--- config.mk ---
export PLATFORM = ihp-sg13g2
export DESIGN_NAME = control_unit
export DESIGN_NICKNAME = d
export VERILOG_FILES = /design/src/rtl/k_and_s_pkg.sv /design/src/rtl/control_unit.sv
export SDC_FILE = /design/constraint.sdc
export NUM_CORES = 1
export LEC_CHECK = 0
export ABC_AREA = 1
export BUFFER_PORTS_ARGS = -buffer_cell sg13g2_buf_2
export CAP_MARGIN = 30
export CELL_PAD_IN_SITES_DETAIL_PLACEMENT = 0
export CELL_PAD_IN_SITES_GLOBAL_PLACEMENT = 1
export CORE_AREA = 30 30 93 96
export DETAILED_ROUTE_END_ITERATION = 16
export DIE_AREA = 0 0 123 126
export PLACE_DENSITY = 0.56
export SLEW_MARGIN = 5
export SYNTH_ARGS = -nofsm -noshare
export SYNTH_HDL_FRONTEND = slang
export SYNTH_SLANG_ARGS = --single-unit
--- constraint.sdc ---
create_clock -name clk -period 0.9 [get_ports clk]
set_input_delay 0.18 -clock clk [delete_from_list [all_inputs] [get_ports clk]]
set_output_delay 0.18 -clock clk [all_outputs]
set_load 0.01 [all_outputs]
--- src/rtl/k_and_s_pkg.sv ---
// k_and_s_pkg: shared types and constants for the K&S 16-bit processor.
//   decoded_instruction_type : instruction class produced by data_path.
//                              The 5-bit encoding leaves room for values that
//                              match no instruction; the sequencer treats those
//                              as no-ops.
//   ctrl_state_type          : control_unit sequencer states.
//   ctrl_out_type            : bundle of every control strobe driven by
//                              control_unit.
//   OP_*                     : ALU operation codes, shared with data_path.
package k_and_s_pkg;

   typedef enum logic [4:0] {
      I_NOP    = 5'd0,
      I_LOAD   = 5'd1,
      I_STORE  = 5'd2,
      I_MOVE   = 5'd3,
      I_ADD    = 5'd4,
      I_SUB    = 5'd5,
      I_AND    = 5'd6,
      I_OR     = 5'd7,
      I_BRANCH = 5'd8,
      I_BZERO  = 5'd9,
      I_BNZERO = 5'd10,
      I_BNEG   = 5'd11,
      I_BNNEG  = 5'd12,
      I_BOV    = 5'd13,
      I_BNOV   = 5'd14,
      I_HALT   = 5'd15
   } decoded_instruction_type;

   typedef enum logic [3:0] {
      FETCH  = 4'd0,
      DECODE = 4'd1,
      LOAD   = 4'd2,
      STORE  = 4'd3,
      MOVE   = 4'd4,
      ALU    = 4'd5,
      BRANCH = 4'd6,
      NOP    = 4'd7,
      HALT   = 4'd8
   } ctrl_state_type;

   localparam logic [1:0] OP_ADD = 2'b00;
   localparam logic [1:0] OP_AND = 2'b01;
   localparam logic [1:0] OP_OR  = 2'b10;
   localparam logic [1:0] OP_SUB = 2'b11;

   typedef struct packed {
      logic       branch;
      logic       pc_enable;
      logic       ir_enable;
      logic       addr_sel;
      logic       c_sel;
      logic [1:0] operation;
      logic       write_reg_enable;
      logic       flags_reg_enable;
      logic       ram_write_enable;
      logic       halt;
   } ctrl_out_type;

   // True for every conditional or unconditional branch instruction.
   function automatic logic is_branch_instr(input decoded_instruction_type instr);
      logic result;
      result = 1'b0;
      case (instr)
         I_BRANCH, I_BZERO, I_BNZERO, I_BNEG,
         I_BNNEG, I_BOV, I_BNOV: result = 1'b1;
         default:                result = 1'b0;
      endcase
      return result;
   endfunction

endpackage

--- src/rtl/control_unit.sv ---
// control_unit: multi-cycle Moore sequencer for the K&S 16-bit processor.
// Every instruction runs FETCH -> DECODE -> execute state -> FETCH, except
// HALT, which parks the machine until reset.
//
// Ports:
//   clk                  in   clock, rising edge
//   rst_n                in   asynchronous active-low reset
//   decoded_instruction  in   instruction class from data_path (IR decode)
//   zero_op, neg_op,
//   unsigned_overflow,
//   signed_overflow      in   registered ALU flags from data_path
//   branch               out  PC loads the branch target instead of PC+1
//   pc_enable            out  PC update on this edge
//   ir_enable            out  IR loads data_in
//   addr_sel             out  ram_addr source: 0 = PC, 1 = instruction address
//   c_sel                out  register write source: 0 = ALU, 1 = data_in
//   operation[1:0]       out  ALU operation (OP_ADD/OP_AND/OP_OR/OP_SUB)
//   write_reg_enable     out  register-file write
//   flags_reg_enable     out  flag register update
//   ram_write_enable     out  RAM write of data_out at ram_addr
//   halt                 out  processor stopped
module control_unit
   import k_and_s_pkg::*;
(
   input  logic                    clk,
   input  logic                    rst_n,
   input  decoded_instruction_type decoded_instruction,
   input  logic                    zero_op,
   input  logic                    neg_op,
   input  logic                    unsigned_overflow,
   input  logic                    signed_overflow,
   output logic                    branch,
   output logic                    pc_enable,
   output logic                    ir_enable,
   output logic                    addr_sel,
   output logic                    c_sel,
   output logic [1:0]              operation,
   output logic                    write_reg_enable,
   output logic                    flags_reg_enable,
   output logic                    ram_write_enable,
   output logic                    halt
);

   ctrl_state_type state_q;
   ctrl_state_type state_d;
   ctrl_out_type   ctrl_raw;
   ctrl_out_type   ctrl;

   // No branch condition looks at the unsigned carry flag.
   logic unused_flags;
   assign unused_flags = unsigned_overflow;

   // Branch resolution from the flags present in the BRANCH cycle.
   function automatic logic branch_taken(input decoded_instruction_type instr,
                                         input logic z,
                                         input logic n,
                                         input logic sv);
      logic taken;
      taken = 1'b0;
      case (instr)
         I_BRANCH: taken = 1'b1;
         I_BZERO:  taken = z;
         I_BNZERO: taken = ~z;
         I_BNEG:   taken = n;
         I_BNNEG:  taken = ~n;
         I_BOV:    taken = sv;
         I_BNOV:   taken = ~sv;
         default:  taken = 1'b0;
      endcase
      return taken;
   endfunction

   // ALU operation code for the arithmetic/logic instruction classes.
   function automatic logic [1:0] alu_op(input decoded_instruction_type instr);
      logic [1:0] op;
      op = OP_ADD;
      case (instr)
         I_ADD:   op = OP_ADD;
         I_AND:   op = OP_AND;
         I_OR:    op = OP_OR;
         I_SUB:   op = OP_SUB;
         default: op = OP_ADD;
      endcase
      return op;
   endfunction

   always_ff @(posedge clk or negedge rst_n) begin
      if (!rst_n) begin
         state_q <= FETCH;
      end else begin
         state_q <= state_d;
      end
   end

   always_comb begin
      state_d  = state_q;
      ctrl_raw = '0;
      case (state_q)
         FETCH: begin
            ctrl_raw.ir_enable = 1'b1;
            ctrl_raw.addr_sel  = 1'b0;
            state_d            = DECODE;
         end
         DECODE: begin
            case (decoded_instruction)
               I_LOAD:                     state_d = LOAD;
               I_STORE:                    state_d = STORE;
               I_MOVE:                     state_d = MOVE;
               I_ADD, I_SUB, I_AND, I_OR:  state_d = ALU;
               I_HALT:                     state_d = HALT;
               default: begin
                  if (is_branch_instr(decoded_instruction)) begin
                     state_d = BRANCH;
                  end else begin
                     state_d = NOP;
                  end
               end
            endcase
         end
         LOAD: begin
            ctrl_raw.addr_sel         = 1'b1;
            ctrl_raw.c_sel            = 1'b1;
            ctrl_raw.write_reg_enable = 1'b1;
            ctrl_raw.pc_enable        = 1'b1;
            state_d                   = FETCH;
         end
         STORE: begin
            ctrl_raw.addr_sel         = 1'b1;
            ctrl_raw.ram_write_enable = 1'b1;
            ctrl_raw.pc_enable        = 1'b1;
            state_d                   = FETCH;
         end
         MOVE: begin
            // data_path drives the source register onto both ALU inputs,
            // so OR passes it through unchanged; flags stay untouched.
            ctrl_raw.operation        = OP_OR;
            ctrl_raw.c_sel            = 1'b0;
            ctrl_raw.write_reg_enable = 1'b1;
            ctrl_raw.pc_enable        = 1'b1;
            state_d                   = FETCH;
         end
         ALU: begin
            ctrl_raw.operation        = alu_op(decoded_instruction);
            ctrl_raw.c_sel            = 1'b0;
            ctrl_raw.write_reg_enable = 1'b1;
            ctrl_raw.flags_reg_enable = 1'b1;
            ctrl_raw.pc_enable        = 1'b1;
            state_d                   = FETCH;
         end
         BRANCH: begin
            ctrl_raw.pc_enable = 1'b1;
            ctrl_raw.branch    = branch_taken(decoded_instruction, zero_op,
                                              neg_op, signed_overflow);
            state_d            = FETCH;
         end
         NOP: begin
            ctrl_raw.pc_enable = 1'b1;
            state_d            = FETCH;
         end
         HALT: begin
            ctrl_raw.halt = 1'b1;
            state_d       = HALT;
         end
         default: begin
            state_d = FETCH;
         end
      endcase
   end

   // Reset masks every strobe immediately, so a write in flight when rst_n
   // falls is killed in that same cycle rather than at the next edge. It
   // also keeps the FETCH strobes quiet while reset is held.
   assign ctrl = rst_n ? ctrl_raw : '0;

   assign branch           = ctrl.branch;
   assign pc_enable        = ctrl.pc_enable;
   assign ir_enable        = ctrl.ir_enable;
   assign addr_sel         = ctrl.addr_sel;
   assign c_sel            = ctrl.c_sel;
   assign operation        = ctrl.operation;
   assign write_reg_enable = ctrl.write_reg_enable;
   assign flags_reg_enable = ctrl.flags_reg_enable;
   assign ram_write_enable = ctrl.ram_write_enable;
   assign halt             = ctrl.halt;

endmodule
==> metrics.txt, run 1 <==
Clk pin slew, worst setup/hold paths 30 ps; Metal2 wire length 1239 µm; Critical Path Start Type flop; CP Capture Type output port; Max Root-Sink Buffers 2; highest routed layer Metal4; register bit total from synthesis 4; CP required 720 ps; minimum clock period 982.5 ps; Synth warnings 1; Metal4 WL post-DR 16 µm; TritonCTS Sinks 4; Worst EP arrival 800 ps; standard-cell rows 17; max-fanout violation count 0; Reg with most FFs state_q; Yosys top cell area share 24.27%; Die Span Y 126 µm; biggest registers after layout state_q (4); Buf+Inv Stages, Crit Path 3; Avg Cell Area, Syn 10.91 µm²; clock buffer count from CTS 3; drc violations 0; CP top delay family buffers and inverters; pwr/cell area 780.6 nW/µm²; DR iter-0 viols 29; Final Total Pwr 0.0009461 W; unrepaired setup endpoints after global routing yes; layout net count 133; status finished, violations left; CTS Root Cell buf_2; routed len/inst 19.94 µm; Post-Syn Area 807.4 µm²; Yosys top cell by area dfrbpq_1; final hold vios 0; first-pass GRT wire length 3427 µm; CTS tree built; max_slew headroom 94.46%; max incr delay on CP 200 ps; DRT Wirelength 2393 µm; tap cells 0; worst path cell trace inv_4 -> nor2_2 -> nand3b_1 -> buf_4 -> nor4_2 -> buf_2; count of cell types in the netlist 20; num ports 22; Final WS setup -82.49 ps; Fin Clk Skew 0.8509 ps; Vias 579; Clock Latency Late Sink 130 ps; Ant. Diodes 0; synth top area cells dfrbpq_1 (24%), nand2_1 (13%), nand3_1 (9.0%); peak supply drop 0.004482 V; die area 15500 µm²; Metal3 Wirelength 1136 µm; CP max stage cell dfrbpq_2; Final Slew Violations 0; number of H-tree levels 1; DR pass1 iterations 2; sequential-to-total area share from yosys stat 24.27%; chip width 123 µm; pin count of the biggest net entering global routing 9; initial antenna violation count 0; vias per cell 4.825; vias in the first global route 591; Synthesized Nets 85; gr ovfl total 0; Port Buffers 20; Hold WC Path Type in -> reg; Final Setup Violations 14; Initial Util 20.14%; fmax 1.018 GHz; Synth Instances 74; period utilization 109.2%; final core occ 30.23%; share of layout cells above drive strength 1 38.33%; synth-to-layout area growth 50.11%; critical path type reg -> out; crit path max fanout 4; Max Cap Violations 0; DP HPWL 1930 µm; core area 4010 µm²; Leak 176.2 nW; Tightest Pin Transition 138.8 ps; GRT Util Overall 1.991%; max FFs per register 4; GPL Wtd Cong 0.5099; DRT antenna net count 0; failing checks negative setup slack
[routing by layer]
| metal | vias up | track usage (%) |
|---|---|---|
| Metal5 | - | 0 |
| Metal4 | 0 | 0 |
| Metal3 | 4 | 3.647 |
| Metal2 | 246 | 4.392 |
| Metal1 | 329 | - |
[worst paths after layout]
path                                        start           end  slack, ps  cells after the start
max                                    state_q[2]  operation[0]        -80                      6
min                        decoded_instruction[2]    state_q[1]        310                      4
max reg2reg                            state_q[2]    state_q[0]        -40                      7
min reg2reg                            state_q[0]    state_q[0]        470                      4
max in group asynchronous                   rst_n    state_q[3]        490                      2
min in group asynchronous                   rst_n    state_q[1]        390                      2
[final cells by class]
cell class / instances / area, µm²
fillers: 300 / 2798
clock buffers: 3 / 27.22
flip-flops and latches: 4 / 201.4
inverters: 12 / 74.39
repair buffers: 44 / 375.6
multi-input cells: 57 / 533.4
[stage by stage]
| step | hold slack (ps) | worst slack, ps | cell area [µm²] | setup TNS (ps) | cells |
|---|---|---|---|---|---|
| 2_1_floorplan | 277.0 | 130.5 | 807.4 | 0 | 74 |
| 3_3_place_gp | 381.2 | 15.08 | 1060 | 0 | 105 |
| 3_5_place_dp | 383.1 | -3.046 | 1060 | -3.046 | 105 |
| 4_1_cts | 306.9 | -95.57 | 1167 | -620.1 | 116 |
| 5_1_grt | 313.3 | -173.6 | 1212 | -1747 | 120 |
| 6_report | 307.3 | -82.49 | 1212 | -660.7 | 120 |
[power breakdown]
group	switching (W)	total (W)	internal [W]
logic	0.000256	0.000482	0.000225
clock network	0.0000426	0.000108	0.0000649
registers	0.0000295	0.000357	0.000327
total	0.000329	0.000946	0.000617
[worst register-to-register path: stages (launching register included)]
cell	delay [ps]
dfrbpq_2	200
buf_1	90
nor2_2	80
buf_1	90
buf_1	70
nand3_1	90
buf_4	110
o21ai_1	80
[layout by cell type, fill, tap and decap left out, drive strengths merged]
cell     n
buf     47
nand2   17
inv     12
nor2    12
nand3    8
a21oi    5
dfrbpq   4
nor2b    3
o21ai    3
nor3     3
nand2b   2
xnor2    1
nand3b   1
nor4     1
and2     1
[repair_timing]
item                                    CTS  global route
setup buffers                             8             4
endpoints found under the hold margin     0             0
endpoints found under the setup margin   11            15
hold buffers                              0             0
resized for setup                         7             4
pin swaps                                 4             5
[kinds of logic after synthesis]
group	count (synthesis)	synth area share, %
and+or+nand+nor	48	53.03
xor gates and xnor gates	1	1.798
buffers and inverters	13	11.91
AOI/OAI and AO/OA	8	8.989
DFF	4	24.27
[cell usage after synthesis, drive strengths merged]
cell / instances
a21oi: 5
and2: 1
buf: 1
dfrbpq: 4
inv: 12
nand2: 17
nand2b: 2
nand3: 8
nand3b: 1
nor2: 12
nor2b: 3
nor3: 3
nor4: 1
o21ai: 3
xnor2: 1
(Power assumes the default switching activity.)
==> run 2: changes to the inputs <==
- ABC_CLOCK_PERIOD_IN_PS: not set -> 900
- PLACE_DENSITY: 0.56 -> not set
- PLACE_DENSITY_LB_ADDON: not set -> 0.08
==> run 2 against run 1 <==
Net effect: the run still ends with negative setup slack unresolved; clock skew about the same; routed wire length down 1.4%; critical path depth up 2; flip-flop and latch count unchanged; clock power about the same; via count down 7.6%; fmax down 0.23%; register-to-register slack better by 100 ps; total power down 5.3%; critical path type unchanged; critical endpoint is now branch.
==> metrics.txt, run 2 (synthesis gave the netlist of run 1 again) <==
Port Buffers 20 (unchanged); hold_ws 311.3 ps (+4.005 ps); minimum clock period 984.8 ps (+2.296 ps); Leak 179.6 nW (+2.0%); setup TNS -356.5 ps (+304.3 ps); layout net count 126 (-5.3%); Hold EP state_q[1]; core area 4010 µm² (unchanged); max_slew headroom 94.01% (-0.45 points); clock buffer count from CTS 3 (unchanged); pre-CTS setup slack -6.979 ps (-3.933 ps); CTS Root Cell buf_2; failing checks negative setup slack; period utilization 109.4% (+0.26 points); commonest non-fill, non-tap cells in the layout buf_2 (25), nand2_1 (15), buf_1 (13); Initial Util 20.14% (unchanged); Fill cells 302 (+0.67%); Worst Reg-to-Reg Cells 6 (-1); Final WS setup -84.78 ps (-2.296 ps); Hold WC Path Type in -> reg; status finished, violations left; num ports 22 (unchanged); max-fanout violation count 0 (unchanged); DR pass1 iterations 2 (unchanged); Fin Clk Skew 0.8007 ps (-0.05014 ps); DR iter-0 viols 15 (-48%); Vias 535 (-7.6%); area of placed instances 1052 µm² (-0.69%); pin count of the biggest net entering global routing 9 (unchanged); Worst EP arrival 800 ps (about the same); GRT Util Overall 2.139% (+0.15 points); CP Capture Type output port; drc violations 0 (unchanged); critical path type reg -> out; peak supply drop 0.007313 V (+63%); Clk pin slew, worst setup/hold paths 30 ps (about the same); pwr/cell area 775.5 nW/µm² (-0.65%); chip width 123 µm (unchanged); Tightest Pin Transition 150.2 ps (+11.37 ps); Final Setup Violations 10 (-4); min-delay src decoded_instruction[2]; r2r startpoint state_q[2]; vias per cell 4.735 (-1.9%); CTS Hold Buffers Added 0 (unchanged); GPL Wtd Cong 0.4866 (-4.6%); synth-to-layout area growth 43.15%; gr ovfl total 0 (unchanged); first-pass GRT wire length 3607 µm (+5.3%); Max Root-Sink Buffers 2 (unchanged); max FFs per register 4 (unchanged); tap cells 0 (unchanged); die area 15500 µm² (unchanged); CP required 720 ps (about the same); Ant. Diodes 0 (unchanged); fmax 1.015 GHz (-0.23%); TritonCTS Sinks 4 (unchanged); share of layout cells above drive strength 1 38.05% (-0.28 points); vias in the first global route 572 (-3.2%); crit path max fanout 2 (-2); Final Slew Violations 0 (unchanged); routed len/inst 20.88 µm (+4.7%); Clock Latency Late Sink 140 ps (about the same); final hold vios 0 (unchanged); most common cell after layout, fill and taps aside buf_2; CTS tree built; unrepaired setup endpoints after global routing yes; DRT Wirelength 2360 µm (-1.4%); standard-cell rows 17 (unchanged); biggest registers after layout state_q (4); number of H-tree levels 1 (unchanged); DRT antenna net count 0 (unchanged); Critical R2R Capture state_q[0]; fin area 1156 µm² (-4.6%); DP HPWL 1998 µm (+3.5%); Critical Path Start Type flop; initial antenna violation count 0 (unchanged); Die Span Y 126 µm (unchanged); Reg with most FFs state_q; Max Cap Violations 0 (unchanged); Final Total Pwr 0.0008963 W (-5.3%); slack of the worst reg-to-reg path 60 ps (+100 ps); worst hold stages 4 (unchanged)
## run 2: through the flow
step	instances	util [%]
2_1_floorplan	74	-
3_3_place_gp	104	26.24
3_5_place_dp	104	26.24
4_1_cts	112	28.24
5_1_grt	113	28.82
6_report	113	28.82
## run 2: routing by layer
metal / routed length (µm) / global-route usage (%) / vias up / share of wire, %
Metal1: - / - / 314 / -
Metal2: 1343 / 5.408 / 221 / 57
Metal3: 1017 / 3.399 / 0 / 43
Metal4: 0 / 0 / 0 / 0
Metal5: 0 / 0 / - / 0
## run 2: how the worst max path moves through the flow
stage / slack (ps) / cells past startpoint / startpoint / end
6_report: -80 / 8 / state_q[2] / branch
5_1_grt: -170 / 8 / state_q[2] / branch
4_1_cts: -110 / 8 / state_q[2] / branch
3_5_place_dp: -7 / 8 / decoded_instruction[1] / branch
3_3_place_gp: 7 / 8 / decoded_instruction[1] / branch
2_1_floorplan: 130 / 4 / state_q[2] / operation[0]
## run 2: layout make-up
class	count	area (µm²)	area share [%]
flip-flops and latches	4	199.6	17.27
repair buffers	37	323.0	27.94
clock buffers	3	27.22	2.355
inverters	12	74.39	6.436
multi-input cells	57	531.6	46.00
## run 2: repair_timing
| item | 4_1_cts | 5_1_grt |
|---|---|---|
| endpoints found under the setup margin | 9 | 15 |
| resized for setup | 6 | 2 |
| setup buffers | 5 | 1 |
| pin swaps | 3 | 0 |
## run 2: worst max-delay path, stage by stage, from the launching register on
cell	delay, ps
dfrbpq_2	200
inv_4	30
nor2_2	50
buf_1	70
nand2b_1	60
nor2_1	60
nand2_1	60
nor2b_1	60
buf_2	90
## run 2: where the power goes
group / internal (W) / total, W / switching [W]
sequential: 0.000324 / 0.000350 / 0.0000261
combinational: 0.000201 / 0.000437 / 0.000236
clock: 0.0000649 / 0.000109 / 0.0000441
total: 0.000590 / 0.000896 / 0.000306
==> run 3: changes to the inputs <==
- CTS_BUF_LIST: not set -> sg13g2_buf_4
==> run 3 against run 2 <==
Net effect: the flow still finishes with violations (negative setup slack); fmax fell by 1.5%; critical endpoint unchanged; via count is 0.37% higher; largest cell class unchanged; final cell count is the same; critical path depth unchanged; routed wire length down 0.55%; global-route usage hardly changed; register-to-register slack hardly changed; cell area increased by 1.4%; worst hold slack worse by 16 ps; combinational power hardly changed; flip-flop and latch count did not move.
==> metrics.txt, run 3 (synthesis gave the netlist of run 1 again) <==
layout net count 126 (unchanged); Fin Clk Skew 0.9353 ps (+0.1345 ps); critical path type reg -> out; CP Capture Type output port; Metal4 WL post-DR 10 µm (+10 µm); Reg with most FFs state_q; Clk pin slew, worst setup/hold paths 30 ps (about the same); area of placed instances 1052 µm² (unchanged); Max Cap Violations 0 (unchanged); crit path max fanout 2 (unchanged); peak supply drop 0.007294 V (-0.27%); vias per cell 4.752 (+0.37%); area of the multi-input gates 531.6 µm² (unchanged); CP max stage cell dfrbpq_2; tap cells 0 (unchanged); Metal2 wire length 1326 µm (-1.3%); biggest registers after layout state_q (4); number of H-tree levels 1 (unchanged); core area 4010 µm² (unchanged); pre-CTS setup slack -6.979 ps (unchanged); Final Slew Violations 0 (unchanged); die area 15500 µm² (unchanged); max-fanout violation count 0 (unchanged); initial antenna violation count 0 (unchanged); fin area 1172 µm² (+1.4%); DRT Wirelength 2347 µm (-0.55%); GPL Wtd Cong 0.4866 (unchanged); CP required 720 ps (about the same); GRT Util Overall 2.126% (-0.013 points); Final WS setup -99.66 ps (-14.88 ps); failing checks negative setup slack; worst path cell trace inv_4 -> nor2_2 -> buf_1 -> nand2b_1 -> nor2_1 -> nand2_1 -> nor2b_1 -> buf_2; DP HPWL 1998 µm (unchanged); Storage cell area 199.6 µm² (unchanged); pwr/cell area 813.3 nW/µm² (+4.9%); Final Setup Violations 10 (unchanged); Buf+Inv Stages, Crit Path 3 (unchanged); Max Root-Sink Buffers 2 (unchanged); gr ovfl total 0 (unchanged); fmax 1.000 GHz (-1.5%); Worst EP arrival 820 ps (+20 ps); minimum clock period 999.7 ps (+14.88 ps); routed len/inst 20.77 µm (-0.55%); Fill cells 301 (-0.33%); Tightest Pin Transition 149.9 ps (-0.3204 ps); Die Span Y 126 µm (unchanged); DR pass1 iterations 2 (unchanged); DRT antenna net count 0 (unchanged); hold_ws 294.9 ps (-16.47 ps); Metal3 Wirelength 1009 µm (-0.79%); status finished, violations left; share of layout cells above drive strength 1 38.05% (unchanged); drc violations 0 (unchanged); Vias 537 (+0.37%); CTS Root Cell buf_4; pin count of the biggest net entering global routing 9 (unchanged); most common cell after layout, fill and taps aside buf_2; final hold vios 0 (unchanged); commonest non-fill, non-tap cells in the layout buf_2 (22), nand2_1 (15), buf_1 (13); TritonCTS Sinks 4 (unchanged); chip width 123 µm (unchanged); num ports 22 (unchanged); clock buffer count from CTS 3 (unchanged); standard-cell rows 17 (unchanged); Port Buffers 20 (unchanged); synth-to-layout area growth 45.17%; first-pass GRT wire length 3600 µm (-0.19%); Clock Latency Late Sink 150 ps (about the same); max FFs per register 4 (unchanged); Initial Util 20.14% (unchanged); max incr delay on CP 200 ps (about the same); CTS tree built; max_slew headroom 94.02% (about the same); Hold WC Path Type in -> reg; Critical Path Start Type flop; period utilization 111.1% (+1.7 points); Leak 178.9 nW (-0.40%); Ant. Diodes 0 (unchanged); unrepaired setup endpoints after global routing yes; CTS Hold Buffers Added 0 (unchanged); CP top delay family simple AND/OR/NAND/NOR gates; DR iter-0 viols 8 (-7); vias in the first global route 570 (-0.35%)
run 3: cell type report:
class                   instances  share of cell area, %
repair buffers                 37                  27.55
clock buffers                   3                  3.715
inverters                      12                  6.347
multi-input cells              57                  45.36
flip-flops and latches          4                  17.03
run 3: timing repair:
action	4_1_cts	5_1_grt
setup endpoints to repair	9	15
gates resized for setup	6	2
cloned	0	0
setup buffers	5	1
pin swaps	3	0
run 3: per-layer routing:
| metal | GRT usage [%] | share of wire (%) | up-vias |
|---|---|---|---|
| Metal1 | - | - | 315 |
| Metal2 | 5.438 | 56 | 218 |
| Metal3 | 3.332 | 43 | 4 |
| Metal4 | 0 | 0.43 | 0 |
| Metal5 | 0 | 0 | - |
run 3: path summary, 6_finish.rpt:
| path | from | endpoint | slack (ps) | cells past startpoint |
|---|---|---|---|---|
| worst max-delay path | state_q[2] | branch | -100 | 8 |
| worst min-delay path | decoded_instruction[2] | state_q[1] | 290 | 4 |
| worst max register to register | state_q[2] | state_q[0] | 60 | 6 |
| worst min register to register | state_q[1] | state_q[3] | 460 | 4 |
| max in group asynchronous | rst_n | state_q[1] | 510 | 2 |
| min in group asynchronous | rst_n | state_q[2] | 370 | 2 |
run 3: worst register-to-register path, stage delays in order (launching register included):
cell	delay, ps
dfrbpq_2	190
buf_1	80
nor2_2	80
buf_2	100
nand3_1	70
buf_4	100
o21ai_1	80
run 3: where the power goes:
| group | total (W) | internal [W] | switching, W |
|---|---|---|---|
| clock | 0.000167 | 0.000121 | 0.0000461 |
| sequential | 0.000350 | 0.000325 | 0.0000258 |
| combinational | 0.000436 | 0.000201 | 0.000235 |
run 3: stage by stage:
step	std cells	utilization [%]	setup TNS (ps)	total power, W
detailed placement	104	26.24	-6.979	0.0007277
global placement	104	26.24	0	0.0007308
global route	113	29.23	-1156	0.001027
finish	113	29.23	-508.7	0.0009533
CTS	112	28.64	-628.2	0.0009311
floorplan	74	-	0	0.0005531
